**src/rtl/decode_stream_pkg.sv**
```systemverilog
// decode_stream_pkg: shared definitions for the decode_stream block.
//   IDLE / ACCUM : burst accumulator FSM state encodings
//   cw()         : count width for a given one-hot width, $clog2(width) + 1
package decode_stream_pkg;

    localparam logic [0:0] IDLE  = 1'b0;
    localparam logic [0:0] ACCUM = 1'b1;

    function automatic int unsigned cw(input int unsigned width);
        return $clog2(width) + 1;
    endfunction

endpackage

```
**src/rtl/decode_stream_decode.sv**
```systemverilog
// decode_stream_decode: combinational binary-to-one-hot decoder.
// Ports:
//   A  in  [m-1:0]     binary index
//   Z  out [width-1:0] one-hot decode of A, all zero when A >= width
module decode_stream_decode
    import decode_stream_pkg::*;
#(
    parameter  int unsigned width = 8,
    localparam int unsigned m     = $clog2(width)
) (
    input  logic [m-1:0]     A,
    output logic [width-1:0] Z
);

    always_comb begin
        Z = '0;
        for (int unsigned i = 0; i < width; i++) begin
            if (A == m'(i)) begin
                Z[i] = 1'b1;
            end
        end
    end

endmodule

```
**src/rtl/decode_stream.sv**
```systemverilog
// decode_stream: accumulates a burst of binary indices into one-hot OR, beat count
// (saturating), duplicate flag and optional range-error flag, and emits one result
// per burst through a valid/ready output register.
// Ports:
//   clk, rst               clock, synchronous active-high reset
//   in_valid/in_ready      input handshake; A = beat index, in_last = final beat
//   out_valid/out_ready    output handshake
//   Z, Z_cnt, Z_dup, Z_err burst result
// Build option: define DECODE_STREAM_RANGE_CHECK_EN to flag beats with A >= width
// on Z_err; otherwise Z_err is constant 0.
module decode_stream
    import decode_stream_pkg::*;
#(
    parameter  int unsigned width = 8,
    localparam int unsigned m     = $clog2(width),
    localparam int unsigned cwid  = cw(width)
) (
    input  logic             clk,
    input  logic             rst,
    input  logic             in_valid,
    output logic             in_ready,
    input  logic [m-1:0]     A,
    input  logic             in_last,
    output logic             out_valid,
    input  logic             out_ready,
    output logic [width-1:0] Z,
    output logic [cwid-1:0]  Z_cnt,
    output logic             Z_dup,
    output logic             Z_err
);

    localparam logic [cwid-1:0] cnt_max = '1;

    logic [0:0]       state_q;
    logic [width-1:0] acc_q, acc_base, acc_nx;
    logic [cwid-1:0]  cnt_q, cnt_base, cnt_nx;
    logic             dup_q, dup_base, dup_nx;
    logic             err_q, err_base, err_nx;

    logic             out_valid_q;
    logic [width-1:0] z_q;
    logic [cwid-1:0]  z_cnt_q;
    logic             z_dup_q, z_err_q;

    logic [width-1:0] dec;
    logic             range_err;
    logic             accept;

    decode_stream_decode #(
        .width(width)
    ) u_decode (
        .A(A),
        .Z(dec)
    );

`ifdef DECODE_STREAM_RANGE_CHECK_EN
    localparam logic [m:0] width_c = (m + 1)'(width);
    assign range_err = ({1'b0, A} >= width_c);
`else
    assign range_err = 1'b0;
`endif

    // Output slot frees up when empty or being drained this cycle.
    assign in_ready = !out_valid_q || out_ready;
    assign accept   = in_valid && in_ready;

    always_comb begin
        // In IDLE the accumulator is empty by construction; start from zero.
        if (state_q == ACCUM) begin
            acc_base = acc_q;
            cnt_base = cnt_q;
            dup_base = dup_q;
            err_base = err_q;
        end else begin
            acc_base = '0;
            cnt_base = '0;
            dup_base = 1'b0;
            err_base = 1'b0;
        end
        acc_nx = acc_base | dec;
        cnt_nx = (cnt_base == cnt_max) ? cnt_base : cnt_base + 1'b1;
        dup_nx = dup_base | (|(acc_base & dec));
        err_nx = err_base | range_err;
    end

    always_ff @(posedge clk) begin
        if (rst) begin
            state_q     <= IDLE;
            acc_q       <= '0;
            cnt_q       <= '0;
            dup_q       <= 1'b0;
            err_q       <= 1'b0;
            out_valid_q <= 1'b0;
            z_q         <= '0;
            z_cnt_q     <= '0;
            z_dup_q     <= 1'b0;
            z_err_q     <= 1'b0;
        end else begin
            if (accept && in_last) begin
                z_q         <= acc_nx;
                z_cnt_q     <= cnt_nx;
                z_dup_q     <= dup_nx;
                z_err_q     <= err_nx;
                out_valid_q <= 1'b1;
                acc_q       <= '0;
                cnt_q       <= '0;
                dup_q       <= 1'b0;
                err_q       <= 1'b0;
                state_q     <= IDLE;
            end else begin
                if (accept) begin
                    acc_q   <= acc_nx;
                    cnt_q   <= cnt_nx;
                    dup_q   <= dup_nx;
                    err_q   <= err_nx;
                    state_q <= ACCUM;
                end
                if (out_ready) begin
                    out_valid_q <= 1'b0;
                end
            end
        end
    end

    assign out_valid = out_valid_q;
    assign Z         = z_q;
    assign Z_cnt     = z_cnt_q;
    assign Z_dup     = z_dup_q;
    assign Z_err     = z_err_q;

endmodule

```
**config.mk**
```make
export PLATFORM = ihp-sg13g2
export DESIGN_NAME = decode_stream
export DESIGN_NICKNAME = d
export VERILOG_FILES = /design/src/rtl/decode_stream_pkg.sv /design/src/rtl/decode_stream_decode.sv /design/src/rtl/decode_stream.sv
export SDC_FILE = /design/constraint.sdc
export NUM_CORES = 1
export LEC_CHECK = 0
export BUFFER_PORTS_ARGS = -buffer_cell sg13g2_buf_2
export CORE_MARGIN = 20
export CORE_UTILIZATION = 58
export CTS_BUF_LIST = sg13g2_buf_4
export CTS_CLUSTER_SIZE = 4
export DETAILED_ROUTE_END_ITERATION = 10
export PLACE_DENSITY = 0.83
export SLEW_MARGIN = 20
export SYNTH_ARGS = -nofsm -noshare
export SYNTH_HDL_FRONTEND = slang
export SYNTH_SLANG_ARGS = --single-unit
```
**constraint.sdc**
```tcl
create_clock -name clk -period 1.2 [get_ports clk]
set_clock_uncertainty 0.15 [all_clocks]
set_input_delay 0.06 -clock clk [delete_from_list [all_inputs] [get_ports clk]]
set_output_delay 0.06 -clock clk [all_outputs]
set_load 0.02 [all_outputs]
```
Word-level counts from Yosys, hierarchy flattened
Cells that the tools add are included.
- add/subtract/negate cells: 1
- eq/ne operators: 8
- multiplexer cells: 15
- bitwise logic cells: 3
- reductions and logical operators: 8
- operators with widths (kind ; number):
    3-bit == test (second input constant) ; 4
    1-bit 2-to-1 mux ; 12
    8-bit AND ; 1
    4-bit 2-to-1 mux ; 2
    8-bit 2-to-1 mux ; 1
    8-bit OR ; 1
    8-bit OR reduction ; 1
    3-bit by 2-bit == test with 1-bit output (second input constant) ; 2
    4-bit by 1-bit adder with 4-bit output (second input constant) ; 1
    4-bit == test (second input constant) ; 1
    3-bit by 1-bit == test with 1-bit output (second input constant) ; 1
    3-bit logical NOT ; 1
    1-bit logical AND ; 2
    2-bit nonzero test ; 1
    2-bit OR reduction ; 1
    1-bit logical NOT ; 1
    1-bit logical OR ; 1
    1-bit OR ; 1
- register bits: 30
- output and inout port bits: 16
- word-level logic and storage cells: 45

Depth between registers and ports, before layout
Gate-level depths: netlist of run 1.
- word-level depth: 5
- gate-level depth with buffers: 6

Cells and area by module
A second synthesis of run 1 with hierarchy kept.
- cells, all modules: 164
- area, all modules: 2719.4 um^2
- by module, submodules not included (module ; times used ; cells an instance ; area an instance (um^2) ; seq. area each (um^2)):
    decode_stream ; 1 ; 152 ; 2617.8 ; 1469.7
    decode_stream_decode ; 1 ; 12 ; 101.6 ; 0.0

Worst setup path before layout of run 1
Ideal clock, no wire load.
- kind: register to register
- start: register out_valid_q, in the netlist out_valid
- end: register acc_q[4]
- setup time: 0.118 ns
- arrival time: 0.781 ns
- setup slack: 0.151 ns
- cell stages (with the launch flop): 7
- period minus slack after synthesis: 1.049 ns
- path through: dfrbpq_1 > nand2b_2 > and2_1 > buf_8 > and2_1 > a22oi_1 > nor2_1
- word-level cells in the longest chain between the ends: 5
- RTL lines (element ; RTL line ; text):
    from (decl) ; decode_stream.sv:40 ; logic out_valid_q;
    from (signal assigned) ; decode_stream.sv:93 ; out_valid_q <= 1'b0;
    from (signal assigned) ; decode_stream.sv:104 ; out_valid_q <= 1'b1;
    from (signal assigned) ; decode_stream.sv:119 ; out_valid_q <= 1'b0;
    1-bit logical NOT (*) ; decode_stream.sv:64 ; assign in_ready = !out_valid_q || out_ready;
    1-bit logical OR (*) ; decode_stream.sv:64 ;
    via in_ready ; decode_stream.sv:21 ; output logic in_ready,
    1-bit logical AND (*) ; decode_stream.sv:65 ; assign accept = in_valid && in_ready;
    1-bit logical AND ; decode_stream.sv:99 ; if (accept && in_last) begin
    2-bit OR reduction (no source line) ; n/a ;
    to (signal assigned) ; decode_stream.sv:112 ; acc_q <= acc_nx;
    to (decl) ; decode_stream.sv:35 ; logic [width-1:0] acc_q, acc_base, acc_nx;
Mark *: on every way through the listed nets, which the timed path passes. The rest lies on a longest branch.
A chain may end at the register's enable or synchronous reset.

Final worst setup path of run 1
- start: input A[0]
- end: register z_dup_q, in the netlist Z_dup
- word-level cells in the longest chain between the ends: 5
- RTL lines (element ; RTL line ; text):
    from (decl) ; decode_stream.sv:22 ; input logic [m-1:0] A,
    3-bit by 1-bit == test with 1-bit output, or another cell as far along ; decode_stream_decode.sv:18 ; if (A == m'(i)) begin
    1-bit 2-to-1 mux ; decode_stream_decode.sv:18 ;
    8-bit AND (*) ; decode_stream.sv:82 ; dup_nx = dup_base | (|(acc_base & dec));
    8-bit OR reduction (*) ; decode_stream.sv:82 ;
    1-bit OR (*) ; decode_stream.sv:82 ;
    to (signal assigned) ; decode_stream.sv:102 ; z_dup_q <= dup_nx;
    to (decl) ; decode_stream.sv:43 ; logic z_dup_q, z_err_q;
Mark *: on every way between the ends. The rest lies on a longest branch, timed or not.

==> results of run 1 <==
[worst min-delay path by stage]
| stage | to | cells past startpoint |
|---|---|---|
| finish | cnt_q[3] | 4 |
| global placement | Z[3] | 2 |
| detailed placement | Z[3] | 2 |
| CTS | state_q | 4 |
| global route | cnt_q[3] | 4 |
| floorplan | acc_q[6] | 2 |
[timing repair]
item	4_1_cts	5_1_grt
hold buffers	7	0
setup endpoints to repair	0	4
hold endpoints to repair	13	0
resized for setup	0	3
[critical path, stage by stage]
cell and delay [ns]:
dlygate4sd3_1 0.35, buf_2 0.12, mux2_2 0.19, a21oi_1 0.09, o21ai_1 0.06, a221oi_1 0.13
o21ai_1 0.10
[cells in the final DEF (no fill, tap or decap), drive strengths merged]
master,netlist,final
nor2b,2,2
and3,3,3
nand2b,2,2
and2,7,7
nor3,13,13
a221oi,8,8
dlygate4sd3,0,7
mux2,3,3
dfrbpq,30,30
buf,10,44
or4,1,1
o21ai,7,7
tiehi,1,30
inv,5,7
a22oi,9,9
nand3b,2,2
a21oi,12,12
nand3,4,4
nand2,15,15
nor2,24,24
[per-stage QoR]
stage               setup WS (ns)  total power [mW]  cells   util  hold WS [ns]
floorplan                   0.151              1.53    187      -        0.0243
CTS                        0.0549              2.09    230  0.763         0.121
global route             0.000509              2.15    230  0.764         0.135
global placement            0.170              1.56    212  0.705        0.0914
finish                     0.0531              2.08    230  0.764         0.122
detailed placement          0.126              1.57    212  0.705        0.0849
[layout make-up]
class                   count  area (µm²)
inverters                   5        29.0
tie cells                  30         218
flip-flops and latches     30        1470
fillers                   190        1040
clock inverters             2        10.9
repair buffers             42         434
clock buffers               9         131
multi-input cells         112        1080
[sequential cells by signal, indices dropped and copies added (netlist names)]
name,flops
Z,8
acc_q,8
Z_cnt,4
cnt_q,4
Z_dup,1
Z_err,1
dup_q,1
err_q,1
out_valid,1
state_q,1
[cell families after synthesis]
group / after synthesis
AOI/OAI and AO/OA: 36
other: 1
DFF: 30
buffers and inverters: 15
muxes: 3
and+or+nand+nor: 73
[metal layers]
| metal | wire, µm | GRT usage | vias up |
|---|---|---|---|
| Metal5 | 1 | 0 | - |
| Metal1 | - | - | 695 |
| Metal2 | 2560 | 0.147 | 593 |
| Metal4 | 139 | 0 | 2 |
| Metal3 | 2120 | 0.0932 | 41 |
[where the power goes]
part / internal (mW) / switching (mW)
sequential: 1.39 / 0.0132
combinational: 0.0692 / 0.101
clock: 0.278 / 0.232
total: 1.74 / 0.346
==> results.md, run 1 <==
* Result of the run: finished clean
* Top_reg_cell synth: dfrbpq_1
* FF-to-FF setup slack at 0.14 ns
* Pwr/cell area at a little over 600 mW/mm²
* P_leak at between 80 and 90 nW
* I/O pin cnt at 24
* Mapped Area at about 0.0028 mm²
* Hold/Removal Path Class: in2reg
* Congestion Overflow GR at 0
* P&R area growth vs syn at 22.6%
* Initial core utilization at 0.624
* Dominant cell type by area after synthesis: dfrbpq_1
* Most frequent cell after synthesis: dfrbpq_1
* Cells after Synth at 158
* CTS tree: built
* Root Driver: buf_4
* DRC viols at 0
* Area contributors post-synth: dfrbpq_1 53%, nor2_1 6.3%, nor3_1 4.3%
* Final TNS setup at 0 ns
* Kind of critical path: in2reg
* Max clock buf depth at 2
* Synth unique cells at 26
* Xor-xnor portion of the synthesized cell area at 0
* Commonest cells post-synth: 30 x dfrbpq_1, 24 x nor2_1, 14 x nand2_1
* Finished Cell Area at approximately 0.0034 mm²
* Worst setup SP type: input pin
* Worst min-delay path startpoint: out_ready
* Die W at 109 µm
* Number of global-route vias before repair at between 1000 and 1500
* N_diodes at 0
* Clock Latency Late Sink at around 0.21 ns
* Max-fanout violation count at 0
* Largest family of logic cells by synthesized area: simple AND/OR/NAND/NOR gates
* RSZ-0062 raised after global routing: false
* Tmin final at 1.15 ns
* Post-synthesis sequential area ratio at 0.534
* CORE AREA at 0.00441 mm²
* Final Hold Vio Count at 0
* Post-CTS Setup Inserts at 0
* Worst r2r dst: acc_q[6]
* N_taps at 0
* Avg Inst Size Synth at ~17 µm²
* Worst Tran Pin Value at between 0.15 and 0.2 ns
* Max frequency at 872 MHz
* Pins Over Slew Limit at 0
* R2r startpoint: out_valid
* Worst setup path endpoint: Z_dup
* Iteration-0 DRC Markers at 94
* WP data arrival at around 1.1 ns
* Total GRT Usage at 0.0584
* WL final at a little under 5000 µm
* Final cycle utilization of the critical path at 0.956
* Yosys top cell area share at 0.534
* Layout cell share with drive strength beyond 1 at 0.196
* CP required at roughly 1.1 ns
* Clock sinks at 30
* First-pass GRT wire length at between 7000 and 8000 µm
* Endpoint class of the critical path: register
* Synth warn at 1
* First drt pass iteration count at 4
* DP Wirelength at 3710 µm
* TritonCTS buffer count at 9
* Final setup viols at 0
* Clock-pin transition on the worst setup and hold timing paths at roughly 0.04 ns
* Via density at 5.79
* Max Cap Viol at 0
* Dpl cell area at about 0.0031 mm²
* Mux share of post-synthesis cell area at 0.0211
* Initial antenna violation count at 0
* Die height at about 110 µm
* Row count at 17
* Htree depth at 3
* Reg2Reg Depth at 6
* Routed Antenna Nets at 0
* Fraction of the mapped netlist area in simple logic gates at 0.229
* CP max FO at 7
* Die Area at between 0.01 and 0.015 mm²
* Pin count of the biggest net entering global routing at 9
* Compound-Gate Fraction of Synth Area at 0.140
* Worst Setup SP: A[0]
* Worst VDD drop at about 4200 µV
* Avg WL per Cell at around 21 µm
* Port Buffer Count at 23
* Nets@finish at between 200 and 250
* Gp weighted congestion at 0.522
* Slew HR at 0.927
* Vias at about 1300
* Yosys reg bits at 30
(Power assumes the default switching activity.)
==> inputs of run 2 (changes only) <==
--- a/config.mk
+++ b/config.mk
@@ -5,6 +5,7 @@
 export SDC_FILE = /design/constraint.sdc
 export NUM_CORES = 1
 export LEC_CHECK = 0
+export ABC_AREA = 1
 export BUFFER_PORTS_ARGS = -buffer_cell sg13g2_buf_2
 export CORE_MARGIN = 20
 export CORE_UTILIZATION = 58
==> run 2 against run 1 <==
- the run now ends with negative hold slack unresolved
- combinational power shrank 5%
- highest routed layer is now Metal4
- die area is 1.3% lower
- sequential share of layout area shrank 0.27 points
- non-clock buffer count is 4 lower
- clock power shrank 1%
- final cell count is 10% higher
- fmax rose by 1.7%
- largest power group unchanged
- global-route usage increased by 0.65 points
- largest cell class unchanged
- worst hold slack worse by 0.13 ns
- worst setup slack better by 0.019 ns
- area after synthesis decreased by 2.0%
==> results.md, run 2 <==
* Avg Inst Size Synth at 15.1 µm² (was 17.4 µm²)
* WL final at 5130 µm (was 4820 µm)
* WHS at -0.00590 ns (was 0.122 ns)
* Via density at 5.48 (was 5.79)
* Most frequent cells in the layout: 32 x nand2_1, 30 x tiehi, 29 x dfrbpq_1, 23 x inv_1, 23 x o21ai_1 (was 30 x dfrbpq_1, 30 x tiehi, 27 x buf_2, 24 x nor2_1, 14 x nand2_1)
* Pwr/cell area at 612 mW/mm² (was 618 mW/mm²)
* Most frequent cell after synthesis: nand2_1 (was dfrbpq_1)
* Avg WL per Cell at 20.3 µm (was 21.0 µm)
* N_diodes at 0 (unchanged)
* Metal4 WL post-DR at 408 µm (was 139 µm)
* Die W at 108 µm (was 109 µm)
* Congestion Overflow GR at 0 (unchanged)
* Number of global-route vias before repair at 1382 (was 1341)
* CP max FO at 5 (was 7)
* Initial antenna violation count at 0 (unchanged)
* Most common cell after layout, fill and taps aside: nand2_1
* Pins Over Slew Limit at 0 (unchanged)
* Initial core utilization at 0.620 (was 0.624)
* Area contributors post-synth: dfrbpq_1 55%, nand2_1 8.9%, o21ai_1 7.7% (was dfrbpq_1 53%, nor2_1 6.3%, nor3_1 4.3%)
* Final Hold Vio Count at 1 (was 0)
* Cells after Synth at 179 (was 158)
* WP data arrival at 1.07 ns (was 1.09 ns)
* Tmin final at 1.13 ns (was 1.15 ns)
* Die Area at 0.0117 mm² (was 0.0119 mm²)
* I/O pin cnt at 24 (unchanged)
* Result of the run: finished, violations left (was finished clean)
* Layout cell share with drive strength beyond 1 at 0.182 (was 0.196)
* Hold/Removal Path Class: in2reg (unchanged)
* Routed Antenna Nets at 0 (unchanged)
* Synth unique cells at 24 (was 26)
* N_taps at 0 (unchanged)
* Max-fanout violation count at 0 (unchanged)
* Metal3 WL at 1920 µm (was 2120 µm)
* First drt pass iteration count at 4 (unchanged)
* Vias at 1386 (was 1331)
* RSZ-0062 raised after global routing: false (unchanged)
* Synth warn at 1 (unchanged)
* Pin count of the biggest net entering global routing at 9 (unchanged)
* Nets@finish at 261 (was 238)
* Gp weighted congestion at 0.478 (was 0.522)
* Top_reg_cell synth: dfrbpq_1 (unchanged)
* Final TNS setup at 0 ns (unchanged)
* Mapped Area at 0.00270 mm² (was 0.00275 mm²)
* P_leak at 80.6 nW (was 83.9 nW)
* Commonest cells post-synth: 33 x nand2_1, 30 x dfrbpq_1, 23 x inv_1, 23 x o21ai_1, 18 x nor2_1 (was 30 x dfrbpq_1, 24 x nor2_1, 14 x nand2_1)
* DRC viols at 0 (unchanged)
* TritonCTS buffer count at 9 (unchanged)
* Htree depth at 3 (unchanged)
* Final setup viols at 0 (unchanged)
* CTS tree: built (unchanged)
* Worst Tran Pin Value at 0.176 ns (was 0.184 ns)
* Worst setup SP type: input pin (unchanged)
* Kind of critical path: in2reg (unchanged)
* Worst VDD drop at 5020 µV (was 4220 µV)
* Clock sinks at 30 (unchanged)
* Yosys reg bits at 30 (unchanged)
* Max clock buf depth at 2 (unchanged)
* Max frequency at 887 MHz (was 872 MHz)
* CP required at 1.14 ns (about the same)
* Clock Latency Late Sink at 0.22 ns (was 0.21 ns)
* Final cycle utilization of the critical path at 0.940 (was 0.956)
* CORE AREA at 0.00435 mm² (was 0.00441 mm²)
* Row count at 17 (unchanged)
* # fillers at 178 (was 190)
* P&R area growth vs syn at 26.0% (was 22.6%)
* First-pass GRT wire length at 8420 µm (was 7710 µm)
* DP Wirelength at 3920 µm (was 3710 µm)
* Post-synthesis sequential area ratio at 0.545 (was 0.534)
* Die height at 108 µm (was 109 µm)
* Dominant cell type by area after synthesis: dfrbpq_1 (unchanged)
* Endpoint class of the critical path: register (unchanged)
* Iteration-0 DRC Markers at 163 (was 94)
* Slew HR at 0.930 (was 0.927)
* Yosys top cell area share at 0.545 (was 0.534)
* Total GRT Usage at 0.0649 (was 0.0584)
* Violated checks: negative hold slack
* Port Buffer Count at 23 (unchanged)
* Max Cap Viol at 0 (unchanged)
* Clock-pin transition on the worst setup and hold timing paths at 0.04 ns (about the same)
* Root Driver: buf_4 (unchanged)
* Metal2 WL at 2810 µm (was 2560 µm)
-- run 2: changes by cell type in the layout (fill, tap and decap cells not counted), moves of 5 or more --
cell and delta:
nand2_1 +18, inv_1 +17, o21ai_1 +16, nor3_1 -10, a221oi_1 -8, a22oi_1 -7, nor2_1 -7, and2_1 -6
a21oi_1 +5, buf_2 -5
-- run 2: layout make-up --
class                           instances  area (µm²)  share of cell area
Timing Repair Buffer                   38         376               0.111
Inverter                               25         147              0.0433
Multi-Input combinational cell        119        1040               0.307
Sequential cell                        30        1470               0.433
Clock inverter                          2        10.9             0.00321
Clock buffer                            9         131              0.0385
Tie cell                               30         218              0.0641
-- run 2: final timing paths --
path | slack (ns) | cells after the start | end | startpoint
max | 0.07 | 10 | Z_dup | A[0]
min | -0.006 | 4 | out_valid | in_last
max reg2reg | 0.07 | 7 | cnt_q[0] | state_q
min reg2reg | 0.14 | 1 | err_q | err_q
-- run 2: routing by layer --
metal	vias to the layer above	share of wire	GRT usage
Metal2	594	0.55	0.184
Metal5	-	0	0
Metal3	71	0.37	0.0867
Metal1	721	-	-
Metal4	0	0.080	0.00202
-- run 2: kinds of logic after synthesis --
logic type | after synthesis | synth area share
other cells | 1 | 0.00269
simple gates | 73 | 0.217
flops | 30 | 0.545
compound gates | 46 | 0.161
buf+inv | 29 | 0.0734
-- run 2: worst max-delay path: stages --
cell and delay [ns]:
dlygate4sd3_1 0.43, inv_2 0.07, nand3_1 0.12, nor2_1 0.10, nor2_1 0.05, nand2_1 0.04
nand2_1 0.06, nand2_2 0.05, nand2_1 0.05, nand2_1 0.04
-- run 2: repair_timing --
action                                 in CTS  in global routing
setup endpoints to repair                   0                  8
hold buffers                                5                  0
setup buffers                               0                  2
endpoints found under the hold margin      10                  0
resized for setup                           0                  9
-- run 2: per-stage QoR --
stage | cell area [µm²] | cells | setup WS [ns] | power, mW | utilization
floorplan | 2910 | 208 | 0.0319 | 1.52 | -
global placement | 3130 | 236 | 0.113 | 1.56 | 0.720
detailed placement | 3130 | 236 | 0.0816 | 1.57 | 0.720
CTS | 3350 | 252 | 0.0196 | 2.08 | 0.771
global route | 3400 | 253 | 0.00526 | 2.16 | 0.781
finish | 3400 | 253 | 0.0725 | 2.08 | 0.781
-- run 2: where the power goes --
group	internal (mW)	switching, mW
Sequential	1.40	0.0152
Combinational	0.0571	0.104
Clock	0.278	0.227
Total	1.73	0.346
==> inputs of run 3 (changes only) <==
--- a/config.mk
+++ b/config.mk
@@ -7,12 +7,14 @@
 export LEC_CHECK = 0
 export ABC_AREA = 1
 export BUFFER_PORTS_ARGS = -buffer_cell sg13g2_buf_2
+export CELL_PAD_IN_SITES_DETAIL_PLACEMENT = 0
+export CELL_PAD_IN_SITES_GLOBAL_PLACEMENT = 2
 export CORE_MARGIN = 20
-export CORE_UTILIZATION = 58
+export CORE_UTILIZATION = 37
 export CTS_BUF_LIST = sg13g2_buf_4
 export CTS_CLUSTER_SIZE = 4
 export DETAILED_ROUTE_END_ITERATION = 10
-export PLACE_DENSITY = 0.83
+export PLACE_DENSITY_LB_ADDON = 0.1
 export SLEW_MARGIN = 20
 export SYNTH_ARGS = -nofsm -noshare
 export SYNTH_HDL_FRONTEND = slang
==> run 3 against run 2 <==
- the flow now finishes without violations
- largest power group unchanged
- non-clock buffer count is 2 higher
- register-to-register slack hardly changed
- first-iteration DRC count down 81%
- clock-buffer cell count stayed put
- via count is 6.3% lower
- final area rose by 1.7%
- critical endpoint is now out_valid
- critical path depth shrank 4
- sequential share of layout area fell by 0.76 points
- final cell count grew 0.79%
- die area is 34% higher
- worst hold slack better by 0.027 ns
- core utilization is 27 points lower
==> results.md, run 3 (synthesis gave the netlist of run 2 again) <==
* Die Area at 0.0157 mm² (was 0.0117 mm²)
* Result of the run: finished clean (was finished, violations left)
* Max-fanout violation count at 0 (unchanged)
* First-pass GRT wire length at 7910 µm (was 8420 µm)
* Congestion Overflow GR at 0 (unchanged)
* Finished Cell Area at 0.00345 mm² (was 0.00340 mm²)
* Clock-pin transition on the worst setup and hold timing paths at 0.04 ns (about the same)
* Clock sinks at 30 (unchanged)
* Pwr/cell area at 611 mW/mm² (was 612 mW/mm²)
* Max frequency at 882 MHz (was 887 MHz)
* Tmin final at 1.13 ns (about the same)
* I/O pin cnt at 24 (unchanged)
* Highest routed metal layer: Metal4 (unchanged)
* Worst setup SP type: register (was input pin)
* Vias at 1299 (was 1386)
* Initial antenna violation count at 0 (unchanged)
* Metal3 WL at 2230 µm (was 1920 µm)
* DRC viols at 0 (unchanged)
* Via density at 5.09 (was 5.48)
* P_leak at 219 nW (was 80.6 nW)
* CTS tree: built (unchanged)
* Total GRT Usage at 0.0469 (was 0.0649)
* Slew HR at 0.923 (was 0.930)
* Port Buffer Count at 23 (unchanged)
* Die height at 125 µm (was 108 µm)
* CORE AREA at 0.00674 mm² (was 0.00435 mm²)
* Endpoint class of the critical path: register (unchanged)
* P&R area growth vs syn at 28.1% (was 26.0%)
* Nets@finish at 263 (was 261)
* Root Driver: buf_4 (unchanged)
* DP Wirelength at 3790 µm (was 3920 µm)
* Most frequent cells in the layout: 33 x nand2_1, 30 x dfrbpq_1, 30 x tiehi, 24 x buf_2 (was 32 x nand2_1, 30 x tiehi, 29 x dfrbpq_1, 23 x inv_1, 23 x o21ai_1)
* Hold/Removal Path Class: in2reg (unchanged)
* Die W at 125 µm (was 108 µm)
* Htree depth at 3 (unchanged)
* Dpl cell area at 0.00322 mm² (was 0.00313 mm²)
* N_taps at 0 (unchanged)
* Most common cell after layout, fill and taps aside: nand2_1 (unchanged)
* Gp weighted congestion at 0.464 (was 0.478)
* Initial core utilization at 0.400 (was 0.620)
* Max clock buf depth at 2 (unchanged)
* Final cycle utilization of the critical path at 0.945 (was 0.940)
* First drt pass iteration count at 2 (was 4)
* Pin count of the biggest net entering global routing at 9 (unchanged)
* Metal4 WL post-DR at 16 µm (was 408 µm)
* Clock Latency Late Sink at 0.23 ns (was 0.22 ns)
* Layout cell share with drive strength beyond 1 at 0.184 (was 0.182)
* # fillers at 407 (was 178)
* TritonCTS buffer count at 9 (unchanged)
* Kind of critical path: reg2reg (was in2reg)
* Worst VDD drop at 13800 µV (was 5020 µV)
* N_diodes at 0 (unchanged)
* CP max FO at 6 (was 5)
* RSZ-0062 raised after global routing: false (unchanged)
* CP required at 1.16 ns (was 1.14 ns)
* Post-CTS Setup Inserts at 0 (unchanged)
* Worst Tran Pin Value at 0.194 ns (was 0.176 ns)
* Final TNS setup at 0 ns (unchanged)
* Iteration-0 DRC Markers at 31 (was 163)
* Metal2 WL at 2660 µm (was 2810 µm)
* WHS at 0.0207 ns (was -0.00590 ns)
* Final Hold Vio Count at 0 (was 1)
* Final setup viols at 0 (unchanged)
* Row count at 21 (was 17)
* Pins Over Slew Limit at 0 (unchanged)
* Routed Antenna Nets at 0 (unchanged)
* WP data arrival at 1.09 ns (was 1.07 ns)
* WL final at 4900 µm (was 5130 µm)
* Max Cap Viol at 0 (unchanged)
* Avg WL per Cell at 19.2 µm (was 20.3 µm)
* Number of global-route vias before repair at 1366 (was 1382)
[run 3: changes by cell type in the layout (fill, tap and decap cells not counted)]
| cell | delta |
|---|---|
| buf_4 | -2 |
| nor3_1 | +1 |
| buf_1 | -2 |
| dfrbpq_1 | +1 |
| buf_8 | +4 |
| nand2_1 | +1 |
| buf_2 | +2 |
| dfrbpq_2 | -1 |
| nor3_2 | -1 |
| nand2_2 | -1 |
[run 3: worst max-delay path, cell delays in order, from the launching register on]
cell and delay (ns):
dfrbpq_1 0.18, nand2b_2 0.05, nand2_2 0.06, nor2b_2 0.10, inv_4 0.06, a21oi_1 0.06
dlygate4sd3_1 0.37
[run 3: layout make-up]
| class | count | area [µm²] | area share |
|---|---|---|---|
| Sequential cell | 30 | 1470 | 0.426 |
| Multi-Input combinational cell | 119 | 1030 | 0.299 |
| Timing Repair Buffer | 40 | 445 | 0.129 |
| Tie cell | 30 | 218 | 0.0631 |
| Inverter | 25 | 147 | 0.0426 |
| Clock buffer | 9 | 131 | 0.0378 |
| Clock inverter | 2 | 10.9 | 0.00315 |
[run 3: power by group]
group | switching [mW] | internal, mW
sequential | 0.0121 | 1.39
combinational | 0.103 | 0.0707
clock | 0.249 | 0.278
total | 0.364 | 1.74
[run 3: worst paths after layout]
| path | startpoint | to | slack [ns] | depth (start not counted) |
|---|---|---|---|---|
| max reg2reg | out_valid | out_valid | 0.07 | 6 |
| max | out_valid | out_valid | 0.07 | 6 |
| min | in_last | Z_cnt[0] | 0.02 | 5 |
| min reg2reg | err_q | err_q | 0.14 | 1 |
[run 3: layer usage]
layer | global-route usage | vias up
Metal4 | 0.000600 | 0
Metal2 | 0.116 | 570
Metal1 | - | 723
Metal5 | 0 | -
Metal3 | 0.0759 | 6
[run 3: per-stage QoR]
step           instances   util  total power, mW  setup slack, ns
6_report             255  0.512             2.11           0.0666
5_1_grt              255  0.512             2.19          0.00247
4_1_cts              255  0.510             2.13           0.0413
3_5_place_dp         239  0.477             1.58            0.113
3_3_place_gp         239  0.477             1.58            0.135
2_1_floorplan        208      -             1.52           0.0319
[run 3: timing repair]
| item | 4_1_cts | 5_1_grt |
|---|---|---|
| hold endpoints to repair | 10 | 0 |
| gates resized for setup | 0 | 4 |
| setup endpoints to repair | 0 | 2 |
| hold buffers | 5 | 0 |
